[config.mk]
export PLATFORM = ihp-sg13g2
export DESIGN_NAME = onehot_seq_encoder_flat
export DESIGN_NICKNAME = d
export VERILOG_FILES = /design/src/rtl/onehot_seq_encoder_pkg.sv /design/src/rtl/onehot_seq_encoder_if.sv /design/src/rtl/onehot_seq_encoder_lsb_index.sv /design/src/rtl/onehot_seq_encoder.sv /design/src/flat_wrapper.sv
export SDC_FILE = /design/constraint.sdc
export NUM_CORES = 1
export LEC_CHECK = 0
export ABC_AREA = 1
export BUFFER_PORTS_ARGS = -buffer_cell sg13g2_buf_2
export CAP_MARGIN = 25
export CORE_AREA = 20 20 83 86
export CTS_BUF_LIST = sg13g2_buf_16
export CTS_CLUSTER_DIAMETER = 80
export DETAILED_ROUTE_END_ITERATION = 10
export DIE_AREA = 0 0 103 106
export GPL_TIMING_DRIVEN = 0
export PLACE_DENSITY = 0.34
export SETUP_SLACK_MARGIN = 0.5
export SLEW_MARGIN = 10
export SYNTH_ARGS = -nofsm -noshare
export SYNTH_HDL_FRONTEND = slang
export SYNTH_SLANG_ARGS = --single-unit
export TNS_END_PERCENT = 10
[constraint.sdc]
create_clock -name clk -period 0.8 [get_ports clk]
set_clock_uncertainty 0.05 [all_clocks]
set_input_delay 0.04 -clock clk [delete_from_list [all_inputs] [get_ports clk]]
set_output_delay 0.04 -clock clk [all_outputs]
set_load 0.1 [all_outputs]
[src/rtl/onehot_seq_encoder_pkg.sv]
// Shared definitions for the one-hot sequence encoder: default widths and
// the two-state FSM encoding.
package onehot_pkg;

   // Default request-vector width and the index width derived from it.
   localparam int N_DEF = 4;
   localparam int W_DEF = $clog2(N_DEF);

   // IDLE waits for a vector; EMIT drains the pending bits lowest first.
   typedef enum logic {
      IDLE = 1'b0,
      EMIT = 1'b1
   } state_t;

endpackage : onehot_pkg

[src/rtl/onehot_seq_encoder_if.sv]
// Handshake bundle between the request source, the encoder and the index
// consumer. The slave modport is the encoder's view; master is the
// environment driving requests and accepting indices.
interface onehot_seq_encoder_if
   import onehot_pkg::*;
#(
   parameter int N = N_DEF,
   parameter int W = $clog2(N)
);
   logic         in_valid;
   logic         in_ready;
   logic [N-1:0] in_vec;
   logic         out_valid;
   logic         out_ready;
   logic [W-1:0] out_idx;
   logic         out_last;
   logic         err_zero;
   logic         busy;

   modport slave (
      input  in_valid, in_vec, out_ready,
      output in_ready, out_valid, out_idx, out_last, err_zero, busy
   );

   modport master (
      output in_valid, in_vec, out_ready,
      input  in_ready, out_valid, out_idx, out_last, err_zero, busy
   );
endinterface : onehot_seq_encoder_if

[src/rtl/onehot_seq_encoder_lsb_index.sv]
// Combinational lowest-set-bit locator: binary index of the lowest set bit
// plus a flag telling whether that bit is the only one set.
module lsb_index
   import onehot_pkg::*;
#(
   parameter int N = N_DEF,
   parameter int W = $clog2(N)
) (
   input  logic [N-1:0] vec_i,
   output logic [W-1:0] idx_o,
   output logic         single_o
);

   logic [N-1:0] vec_m1;

   // vec & (vec-1) clears the lowest set bit; nothing left means one bit.
   assign vec_m1   = vec_i - {{(N-1){1'b0}}, 1'b1};
   assign single_o = (|vec_i) && !(|(vec_i & vec_m1));

   // Scan from the top down so the lowest set bit is the last one written.
   always_comb begin
      idx_o = '0;
      for (int i = N - 1; i >= 0; i--) begin
         if (vec_i[i]) begin
            idx_o = W'(i);
         end
      end
   end

endmodule : lsb_index

[src/rtl/onehot_seq_encoder.sv]
// Captures a request vector and emits the binary index of each set bit,
// lowest first, one per output handshake. A new vector is accepted only
// after the previous one has fully drained.
module onehot_seq_encoder
   import onehot_pkg::*;
#(
   parameter int N = N_DEF,
   parameter int W = $clog2(N)
) (
   input  logic                  clk,
   input  logic                  rst_n,
   onehot_seq_encoder_if.slave   bus
);

   state_t       state_q, state_d;
   logic [N-1:0] pending_q, pending_d;
   logic         err_q, err_d;

   logic [W-1:0] lsb_idx;
   logic         lsb_single;
   logic [N-1:0] clr_mask;

   // Index and last flag depend only on pending, so they hold under backpressure.
   lsb_index #(
      .N (N),
      .W (W)
   ) u_lsb (
      .vec_i    (pending_q),
      .idx_o    (lsb_idx),
      .single_o (lsb_single)
   );

   assign clr_mask     = {{(N-1){1'b0}}, 1'b1} << lsb_idx;
   assign bus.err_zero = err_q;

   // State, pending vector and zero-vector pulse register.
   always_ff @(posedge clk or negedge rst_n) begin
      if (!rst_n) begin
         state_q   <= IDLE;
         pending_q <= '0;
         err_q     <= 1'b0;
      end else begin
         state_q   <= state_d;
         pending_q <= pending_d;
         err_q     <= err_d;
      end
   end

   // Next-state logic and handshake outputs.
   always_comb begin
      state_d       = state_q;
      pending_d     = pending_q;
      err_d         = 1'b0;
      bus.in_ready  = 1'b0;
      bus.out_valid = 1'b0;
      bus.out_idx   = '0;
      bus.out_last  = 1'b0;
      bus.busy      = 1'b0;
      case (state_q)
         IDLE: begin
            bus.in_ready = 1'b1;
            if (bus.in_valid) begin
               if (|bus.in_vec) begin
                  pending_d = bus.in_vec;
                  state_d   = EMIT;
               end else begin
                  // All-zero vector is consumed but produces nothing.
                  err_d = 1'b1;
               end
            end
         end
         EMIT: begin
            bus.out_valid = 1'b1;
            bus.busy      = 1'b1;
            bus.out_idx   = lsb_idx;
            bus.out_last  = lsb_single;
            if (bus.out_ready) begin
               pending_d = pending_q & ~clr_mask;
               if (lsb_single) begin
                  state_d = IDLE;
               end
            end
         end
         default: begin
            state_d   = IDLE;
            pending_d = '0;
         end
      endcase
   end

endmodule : onehot_seq_encoder

[src/flat_wrapper.sv]
// flat-port wrapper written by rule: the top's interface ports become plain ports
module onehot_seq_encoder_flat import onehot_pkg::*;
#(
   parameter int N = N_DEF,
   parameter int W = $clog2(N)
)
  (clk, rst_n, bus_in_valid, bus_in_vec, bus_out_ready, bus_in_ready, bus_out_valid, bus_out_idx, bus_out_last, bus_err_zero, bus_busy);
  onehot_seq_encoder_if #(.N(N), .W(W)) bus_i ();
  input  logic clk;
  input  logic rst_n;
  input wire logic [$bits(bus_i.in_valid)-1:0] bus_in_valid;
  input wire logic [$bits(bus_i.in_vec)-1:0] bus_in_vec;
  input wire logic [$bits(bus_i.out_ready)-1:0] bus_out_ready;
  output wire logic [$bits(bus_i.in_ready)-1:0] bus_in_ready;
  output wire logic [$bits(bus_i.out_valid)-1:0] bus_out_valid;
  output wire logic [$bits(bus_i.out_idx)-1:0] bus_out_idx;
  output wire logic [$bits(bus_i.out_last)-1:0] bus_out_last;
  output wire logic [$bits(bus_i.err_zero)-1:0] bus_err_zero;
  output wire logic [$bits(bus_i.busy)-1:0] bus_busy;
  assign bus_i.in_valid = bus_in_valid;
  assign bus_i.in_vec = bus_in_vec;
  assign bus_i.out_ready = bus_out_ready;
  assign bus_in_ready = bus_i.in_ready;
  assign bus_out_valid = bus_i.out_valid;
  assign bus_out_idx = bus_i.out_idx;
  assign bus_out_last = bus_i.out_last;
  assign bus_err_zero = bus_i.err_zero;
  assign bus_busy = bus_i.busy;
  onehot_seq_encoder #(.N(N), .W(W)) u_core (.clk(clk), .rst_n(rst_n), .bus(bus_i));
endmodule
==> metrics.md, run 1 <==
| Metric | Value |
|---|---|
| Status | `complete, but fails checks` |
| Failing checks | `negative setup slack` |
| Nets | `89` |
| Post-route ant nets | `0` |
| Post-layout min period | `about 900 ps` |
| Synth top area cells | `dfrbpq_1 (40%), nand2_1 (14%), nand3_1 (8.7%)` |
| Hold EP | `u_core.pending_q[0]` |
| Die area | `between 10,000 and 15,000 um2` |
| Reg2Reg Capture Point | `u_core.state_q` |
| Overall Power | `between 3 and 4 mW` |
| Gr ovfl total | `0` |
| Fill cells | `approximately 260` |
| Routed WL per cell | `23.1 um` |
| Hold/Removal Path Class | `input port to register` |
| H-tree levels | `1` |
| Synth top area share | `roughly two fifths` |
| TritonCTS buffer count | `3` |
| Pre-CTS worst setup slack | `-358 ps` |
| Cell taking the most area after synthesis | `dfrbpq_1` |
| Max Cap Viol | `0` |
| Synthesis Warnings | `1` |
| Synth Register Bits | `6` |
| Vias in the first global route | `460` |
| Hold wc startpoint | `bus_in_vec[0]` |
| Antenna Cells | `0` |
| Multi-input logic area | `~380 um2` |
| Core footprint | `approximately 3800 um2` |
| Post-placement cell count | `between 60 and 70` |
| Largest net degree at the start of global routing | `9` |
| Chip Height | `around 110 um` |
| Critical path required time | `approximately 710 ps` |
| Leak | `between 150 and 200 nW` |
| Drt pass-1 iters | `4` |
| Clock root cell | `buf_16` |
| Row Count | `16` |
| Max-fanout violation count | `0` |
| Syn_area_per_cell | `roughly 13 um2` |
| Commonest non-fill, non-tap cells in the layout | `nand2_2 (9), nand3_1 (7), nand2_1 (7), buf_1 (7), buf_2 (7)` |
| First-pass GRT wire length | `just over 3000 um` |
| First DRT Iteration DRCs | `37` |
| Storage cell area | `between 300 and 400 um2` |
| Drt drc | `0` |
| # setup viols final | `8` |
| Final HPWL DP | `1350 um` |
| Worst hold margin | `64.9 ps` |
| Synth unique cells | `14` |
| Initial Util | `around a fifth` |
| IO Count | `15` |
| Worst R2R Path Depth | `7` |
| Crit share post-route | `114%` |
| Via count | `between 400 and 500` |
| TritonCTS Sinks | `6` |
| Crit Path Category | `register to primary output` |
| Fmax | `between 1000 and 1500 MHz` |
| Port bufs | `14` |
| Worst setup EP type | `primary output` |
| Max IR drop VDD | `between 10 and 15 mV` |
| Design Area, Final | `~1300 um2` |
| Clock tree buffer depth | `2` |
| R2R setup slack | `-90 ps` |
| Synthesized area | `approximately 730 um2` |
| Number of antenna violations at the first check in global routing | `0` |
| GPL Wtd Cong | `0.489` |
| Layout cell share with drive strength beyond 1 | `between 50% and 60%` |
| Placed Area | `~890 um2` |
| Syn nets | `62` |
| Seq/Total Area, Yosys | `between 40% and 50%` |
| Gr usage total | `2.64%` |
| Width of the die | `103 um` |
| Later-pin clock latency in the skew report | `approximately 120 ps` |
| Slew @ Worst Pin | `140 ps` |
| Worst-path fanout max | `4` |
| Origin of the critical flop-to-flop path | `u_core.pending_q[1]` |
| Synthesized instance count | `54` |
| Hold_buf cts | `0` |
| Worst-path clk slew | `roughly 20 ps` |
| Pwr/cell area | `between 2000 and 3000 nW/um2` |
| Routed wire length | `approximately 1800 um` |
| Most common cell after layout, fill and taps aside | `nand2_2` |
| Vias per cell | `around 5.2` |
| Pins over their slew limit | `0` |
| # Taps | `0` |
| Setup slack after layout | `-113 ps` |
| TritonCTS clock tree | `done` |
| Worst Path Arrival | `around 820 ps` |
| Hold Vio Cnt, Final | `0` |
| Unrepaired setup endpoints after global routing | `true` |
| Post-Layout Cell Count | `80` |
| Max transition margin | `94.4%` |
| Worst setup SP type | `register` |
| Synthesis-to-layout area growth | `76.3%` |
| Worst Hold Depth | `3` |
==> critical path: stages, from the launching register on <==
cell and delay (ps):
dfrbpq_2 190, nor2_2 100, nand2_2 70, nand2_2 40, nand3_1 130, inv_2 80, buf_16 100
==> timing repair <==
action,CTS,global route
setup buffers,5,2
hold endpoints to repair,0,0
setup endpoints to repair,13,13
gates resized for setup,27,3
pin swaps,5,3
==> state kept, by name, summed over array words and instances, names as in the netlist <==
signal               count
u_core.pending_q         4
u_core.bus.err_zero      1
u_core.state_q           1
==> worst max-delay path by stage <==
stage,slack [ps],end,start,depth (start not counted)
4_1_cts,-110,bus_out_last,u_core.pending_q[0],6
5_1_grt,-180,bus_out_last,u_core.pending_q[1],6
3_5_place_dp,-360,u_core.pending_q[2],u_core.state_q,6
3_3_place_gp,-140,bus_out_last,u_core.pending_q[0],6
2_1_floorplan,-310,bus_out_idx[0],u_core.state_q,3
6_report,-110,bus_out_last,u_core.pending_q[1],6
==> final cells by class <==
class | instances | share of cell area, %
Clock buffer | 3 | 10.6
Sequential cell | 6 | 23.5
Clock inverter | 1 | 0.424
Buffer | 2 | 4.10
Timing Repair Buffer | 22 | 26.9
Inverter | 6 | 5.09
Multi-Input combinational cell | 40 | 29.4
==> where the power goes <==
part,internal [mW],switching [mW]
combinational,0.828,1.10
sequential,0.567,0.0755
clock,0.548,0.127
total,1.94,1.30
==> Yosys cell counts <==
| cell | count |
|---|---|
| nand2_1 | 14 |
| nand3_1 | 7 |
| dfrbpq_1 | 6 |
| nor2_1 | 6 |
| a21oi_1 | 5 |
| inv_1 | 5 |
| nand2_2 | 2 |
| nor2b_1 | 2 |
| nor3_1 | 2 |
| a21o_1 | 1 |
| buf_1 | 1 |
| buf_16 | 1 |
| inv_8 | 1 |
| nor2_2 | 1 |
==> routing by layer <==
| layer | track usage, % | part of all wire, % | wire length (um) | vias to the layer above |
|---|---|---|---|---|
| Metal4 | 0 | 0.11 | 2 | 0 |
| Metal5 | 0 | 0 | 0 | - |
| Metal2 | 7.63 | 57 | 1050 | 183 |
| Metal3 | 3.55 | 43 | 788 | 2 |
| Metal1 | - | - | - | 228 |
==> cell families (layout without fill, tap and decap cells) <==
logic type             Yosys count  after routing  synth area share [%]
AO/OA/AOI/OAI                    6              6                  7.98
AND/OR/NAND/NOR                 34             34                  38.2
buffers and inverters            8             34                  13.5
flip-flops                       6              6                  40.4
==> through the flow <==
| step | utilization [%] | setup TNS, ps |
|---|---|---|
| finish | 34.0 | -458 |
| global route | 34.0 | -926 |
| global placement | 23.5 | -362 |
| floorplan | - | -1520 |
| CTS | 33.4 | -311 |
| detailed placement | 23.7 | -2020 |
Power figures use the tool's default switching activity.
==> run 2: changes to the inputs <==
--- a/config.mk
+++ b/config.mk
@@ -14,10 +14,11 @@
 export DETAILED_ROUTE_END_ITERATION = 10
 export DIE_AREA = 0 0 103 106
 export GPL_TIMING_DRIVEN = 0
-export PLACE_DENSITY = 0.34
+export PLACE_DENSITY = 0.35
 export SETUP_SLACK_MARGIN = 0.5
 export SLEW_MARGIN = 10
 export SYNTH_ARGS = -nofsm -noshare
 export SYNTH_HDL_FRONTEND = slang
+export SYNTH_HIERARCHICAL = 1
 export SYNTH_SLANG_ARGS = --single-unit
 export TNS_END_PERCENT = 10
==> run 2 against run 1 <==
Effect of this change:
- the run still ends with negative setup slack unresolved
- fmax rose by 6.2%
- final cell count up 10%
- register-to-register slack improved by 30 ps
- die area is the same
- total power down 6.0%
- core utilization shrank 1.1 points
- count of clock-buffer cells in the layout did not move
- combinational power shrank 11%
- first-iteration DRC count down 30%
- via count grew 7.5%
- clock power hardly changed
- flip-flop and latch count stayed put
- largest power group unchanged
==> metrics.md, run 2 <==
| Metric | Value |
|---|---|
| Reg2Reg Capture Point | `u_core/pending_q[1]` |
| Topmost layer with routed signal wires | `Metal3` |
| Core footprint | `3770 um2 (unchanged)` |
| Hold Vio Cnt, Final | `0 (unchanged)` |
| Status | `complete, but fails checks` |
| Gr ovfl total | `0 (unchanged)` |
| Origin of the critical flop-to-flop path | `u_core/pending_q[2]` |
| IO Count | `15 (unchanged)` |
| Main synth FF type | `dfrbpq_1` |
| CP endpoint | `bus_out_last` |
| Routed wire length | `1800 um (-2.3%)` |
| Max Cap Viol | `0 (unchanged)` |
| Worst hold margin | `70.8 ps (+5.92 ps)` |
| Seq/Total Area, Yosys | `37.6% (-2.8 points)` |
| Crit share post-route | `107% (-6.7 points)` |
| Pins over their slew limit | `0 (unchanged)` |
| Cell taking the most area after synthesis | `dfrbpq_1` |
| Register bank with the most flops | `u_core/pending_q` |
| Pwr/cell area | `2460 nW/um2 (-3.0%)` |
| Most common cell after layout, fill and taps aside | `nand2_1` |
| Metal4 wire len | `0 um (-100%)` |
| Design Area, Final | `1240 um2 (-3.1%)` |
| Crit. Startpoint | `u_core/pending_q[3]` |
| Unrepaired setup endpoints after global routing | `true` |
| Final HPWL DP | `1430 um (+6.0%)` |
| Max IR drop VDD | `19.8 mV (+44%)` |
| First-pass GRT wire length | `2960 um (-2.6%)` |
| First DRT Iteration DRCs | `26 (-30%)` |
| Synthesis-to-layout area growth | `58.9%` |
| Fill cells | `273 (+4.2%)` |
| # setup viols final | `8 (unchanged)` |
| Via count | `444 (+7.5%)` |
| Setup slack after layout | `-59.1 ps (+53.7 ps)` |
| Chip Height | `106 um (unchanged)` |
| Storage cell area | `303 um2 (+0.60%)` |
| GPL Wtd Cong | `0.490 (+0.22%)` |
| Placed Area | `938 um2 (+5.1%)` |
| Multi-input logic area | `474 um2 (+25%)` |
| Failing checks | `negative setup slack` |
| Critical path required time | `710 ps (about the same)` |
| Initial Util | `20.7% (+1.4 points)` |
| Synthesis Warnings | `5 (+4)` |
| Port bufs | `14 (unchanged)` |
| Most common cell in the netlist | `nand2_1` |
| Post-layout min period | `859 ps (-53.7 ps)` |
| Max-fanout violation count | `0 (unchanged)` |
| Slew @ Worst Pin | `215 ps (+74.8 ps)` |
| Layout cell share with drive strength beyond 1 | `52.3% (+2.3 points)` |
| Synth unique cells | `14 (unchanged)` |
| Vias in the first global route | `487 (+5.9%)` |
| Synthesized instance count | `64 (+19%)` |
| TritonCTS Sinks | `6 (unchanged)` |
| Post-route ant nets | `0 (unchanged)` |
| Width of the die | `103 um (unchanged)` |
| Drt pass-1 iters | `3 (-1)` |
| Worst-path clk slew | `20 ps (about the same)` |
| Worst R2R Path Depth | `7 (unchanged)` |
| Commonest non-fill, non-tap cells in the layout | `nand2_1 (18), nand2_2 (10), buf_2 (9), buf_8 (6)` |
| Synth top area cells | `dfrbpq_1 (38%), nand2_1 (20%), nand2_2 (8.4%)` |
| Worst-path fanout max | `5 (+1)` |
| Number of antenna violations at the first check in global routing | `0 (unchanged)` |
| Crit Path Category | `register to primary output` |
| Clock tree buffer depth | `2 (unchanged)` |
| Vias per cell | `5.05 (-2.3%)` |
| Metal3 WL post-DR | `837 um (+6.2%)` |
| Gr usage total | `2.54% (-0.096 points)` |
| Synth Register Bits | `6 (unchanged)` |
| Worst Path Arrival | `770 ps (-50 ps)` |
| Synthesized area | `782 um2 (+7.5%)` |
| Drt drc | `0 (unchanged)` |
| Fmax | `1160 MHz (+6.2%)` |
| Largest net degree at the start of global routing | `9 (unchanged)` |
| Row Count | `16 (unchanged)` |
| Syn nets | `72 (+16%)` |
| Max reg flops | `4 (unchanged)` |
| Hold/Removal Path Class | `input port to register` |
| TritonCTS buffer count | `3 (unchanged)` |
| Leak | `165 nW (-1.4%)` |
| Top post-synthesis cells by count | `nand2_1 (22), dfrbpq_1 (6), nand2_2 (6)` |
| Routed WL per cell | `20.5 um (-11%)` |
| Antenna Cells | `0 (unchanged)` |
| WL Metal2 | `964 um (-8.5%)` |
| TritonCTS clock tree | `done` |
| Worst setup EP type | `primary output` |
| Max transition margin | `91.4% (-3.0 points)` |
| Clock root cell | `buf_16` |
| Hold_buf cts | `0 (unchanged)` |
| Nets | `97 (+9.0%)` |
| Die area | `10,900 um2 (unchanged)` |
| Later-pin clock latency in the skew report | `120 ps (about the same)` |
| # Taps | `0 (unchanged)` |
| Synth top area share | `37.6% (-2.8 points)` |
| H-tree levels | `1 (unchanged)` |
| Syn_area_per_cell | `12.2 um2 (-9.3%)` |
| Worst setup SP type | `register` |
| R2R setup slack | `-60 ps (+30 ps)` |
-- run 2: changes by cell type after synthesis, moves of 2 or more --
cell | previous run | this run
nand2_1 | 14 | 22
nand2_2 | 2 | 6
nor2_1 | 6 | 2
nand3_1 | 7 | 4
nor2_2 | 1 | 4
nand2b_1 | 0 | 2
nor2b_1 | 2 | 4
nor3_1 | 2 | 0
-- run 2: cell type report --
class	instances	share of cell area, %
clock inverter	1	0.438
timing repair buffer	20	21.5
clock buffer	3	10.9
multi-input combinational	51	38.1
inverter	6	4.09
buffer	1	0.584
sequential	6	24.4
-- run 2: what timing repair did --
item / CTS / global route
setup buffers: 4 / 1
resized for setup: 20 / 4
endpoints found under the setup margin: 13 / 13
pin swaps: 7 / 5
-- run 2: worst max-delay path, cell delays in order (launching register included) --
cell and delay (ps):
dfrbpq_2 210, nor2_2 50, xnor2_1 90, nor2b_1 80
nand2_1 80, inv_2 40, buf_8 100
-- run 2: logic make-up (layout without fill, tap and decap cells) --
logic type / after synthesis / in the layout / share of synthesized area, %
simple gates: 45 / 45 / 49.4
flops: 6 / 6 / 37.6
buf+inv: 7 / 31 / 5.34
compound gates: 5 / 5 / 5.80
xor+xnor: 1 / 1 / 1.86
-- run 2: report_power, final --
| group | internal, mW | switching (mW) | total, mW |
|---|---|---|---|
| clock | 0.548 | 0.125 | 0.673 |
| combinational | 0.640 | 1.07 | 1.71 |
| sequential | 0.580 | 0.0894 | 0.670 |
| total | 1.77 | 1.28 | 3.05 |
-- run 2: layer usage --
metal   track usage (%)  vias to the layer above
Metal1                -                      250
Metal2             6.34                      194
Metal3             4.15                        0
Metal4                0                        0
Metal5                0                        -
-- run 2: worst min-delay path by stage --
| stage | startpoint | endpoint | cells after the start |
|---|---|---|---|
| after floorplan | rst_n | u_core/bus.err_zero | 0 |
| after global placement | bus_in_vec[3] | u_core/bus.err_zero | 4 |
| after detailed placement | bus_in_vec[3] | u_core/bus.err_zero | 4 |
| after CTS | bus_in_vec[3] | u_core/bus.err_zero | 4 |
| after global routing | bus_in_vec[1] | u_core/bus.err_zero | 4 |
| final | bus_in_vec[3] | u_core/bus.err_zero | 4 |
-- run 2: metrics by stage --
stage	total power [mW]	util, %	TNS [ps]	instances	setup WS [ps]
4_1_cts	3.04	32.4	-443	87	-82.6
6_report	3.05	32.9	-392	88	-59.1
3_3_place_gp	2.02	24.7	-965	78	-175
5_1_grt	3.21	32.9	-964	88	-156
2_1_floorplan	1.74	-	-501	64	-93.9
3_5_place_dp	2.02	24.9	-1200	79	-207
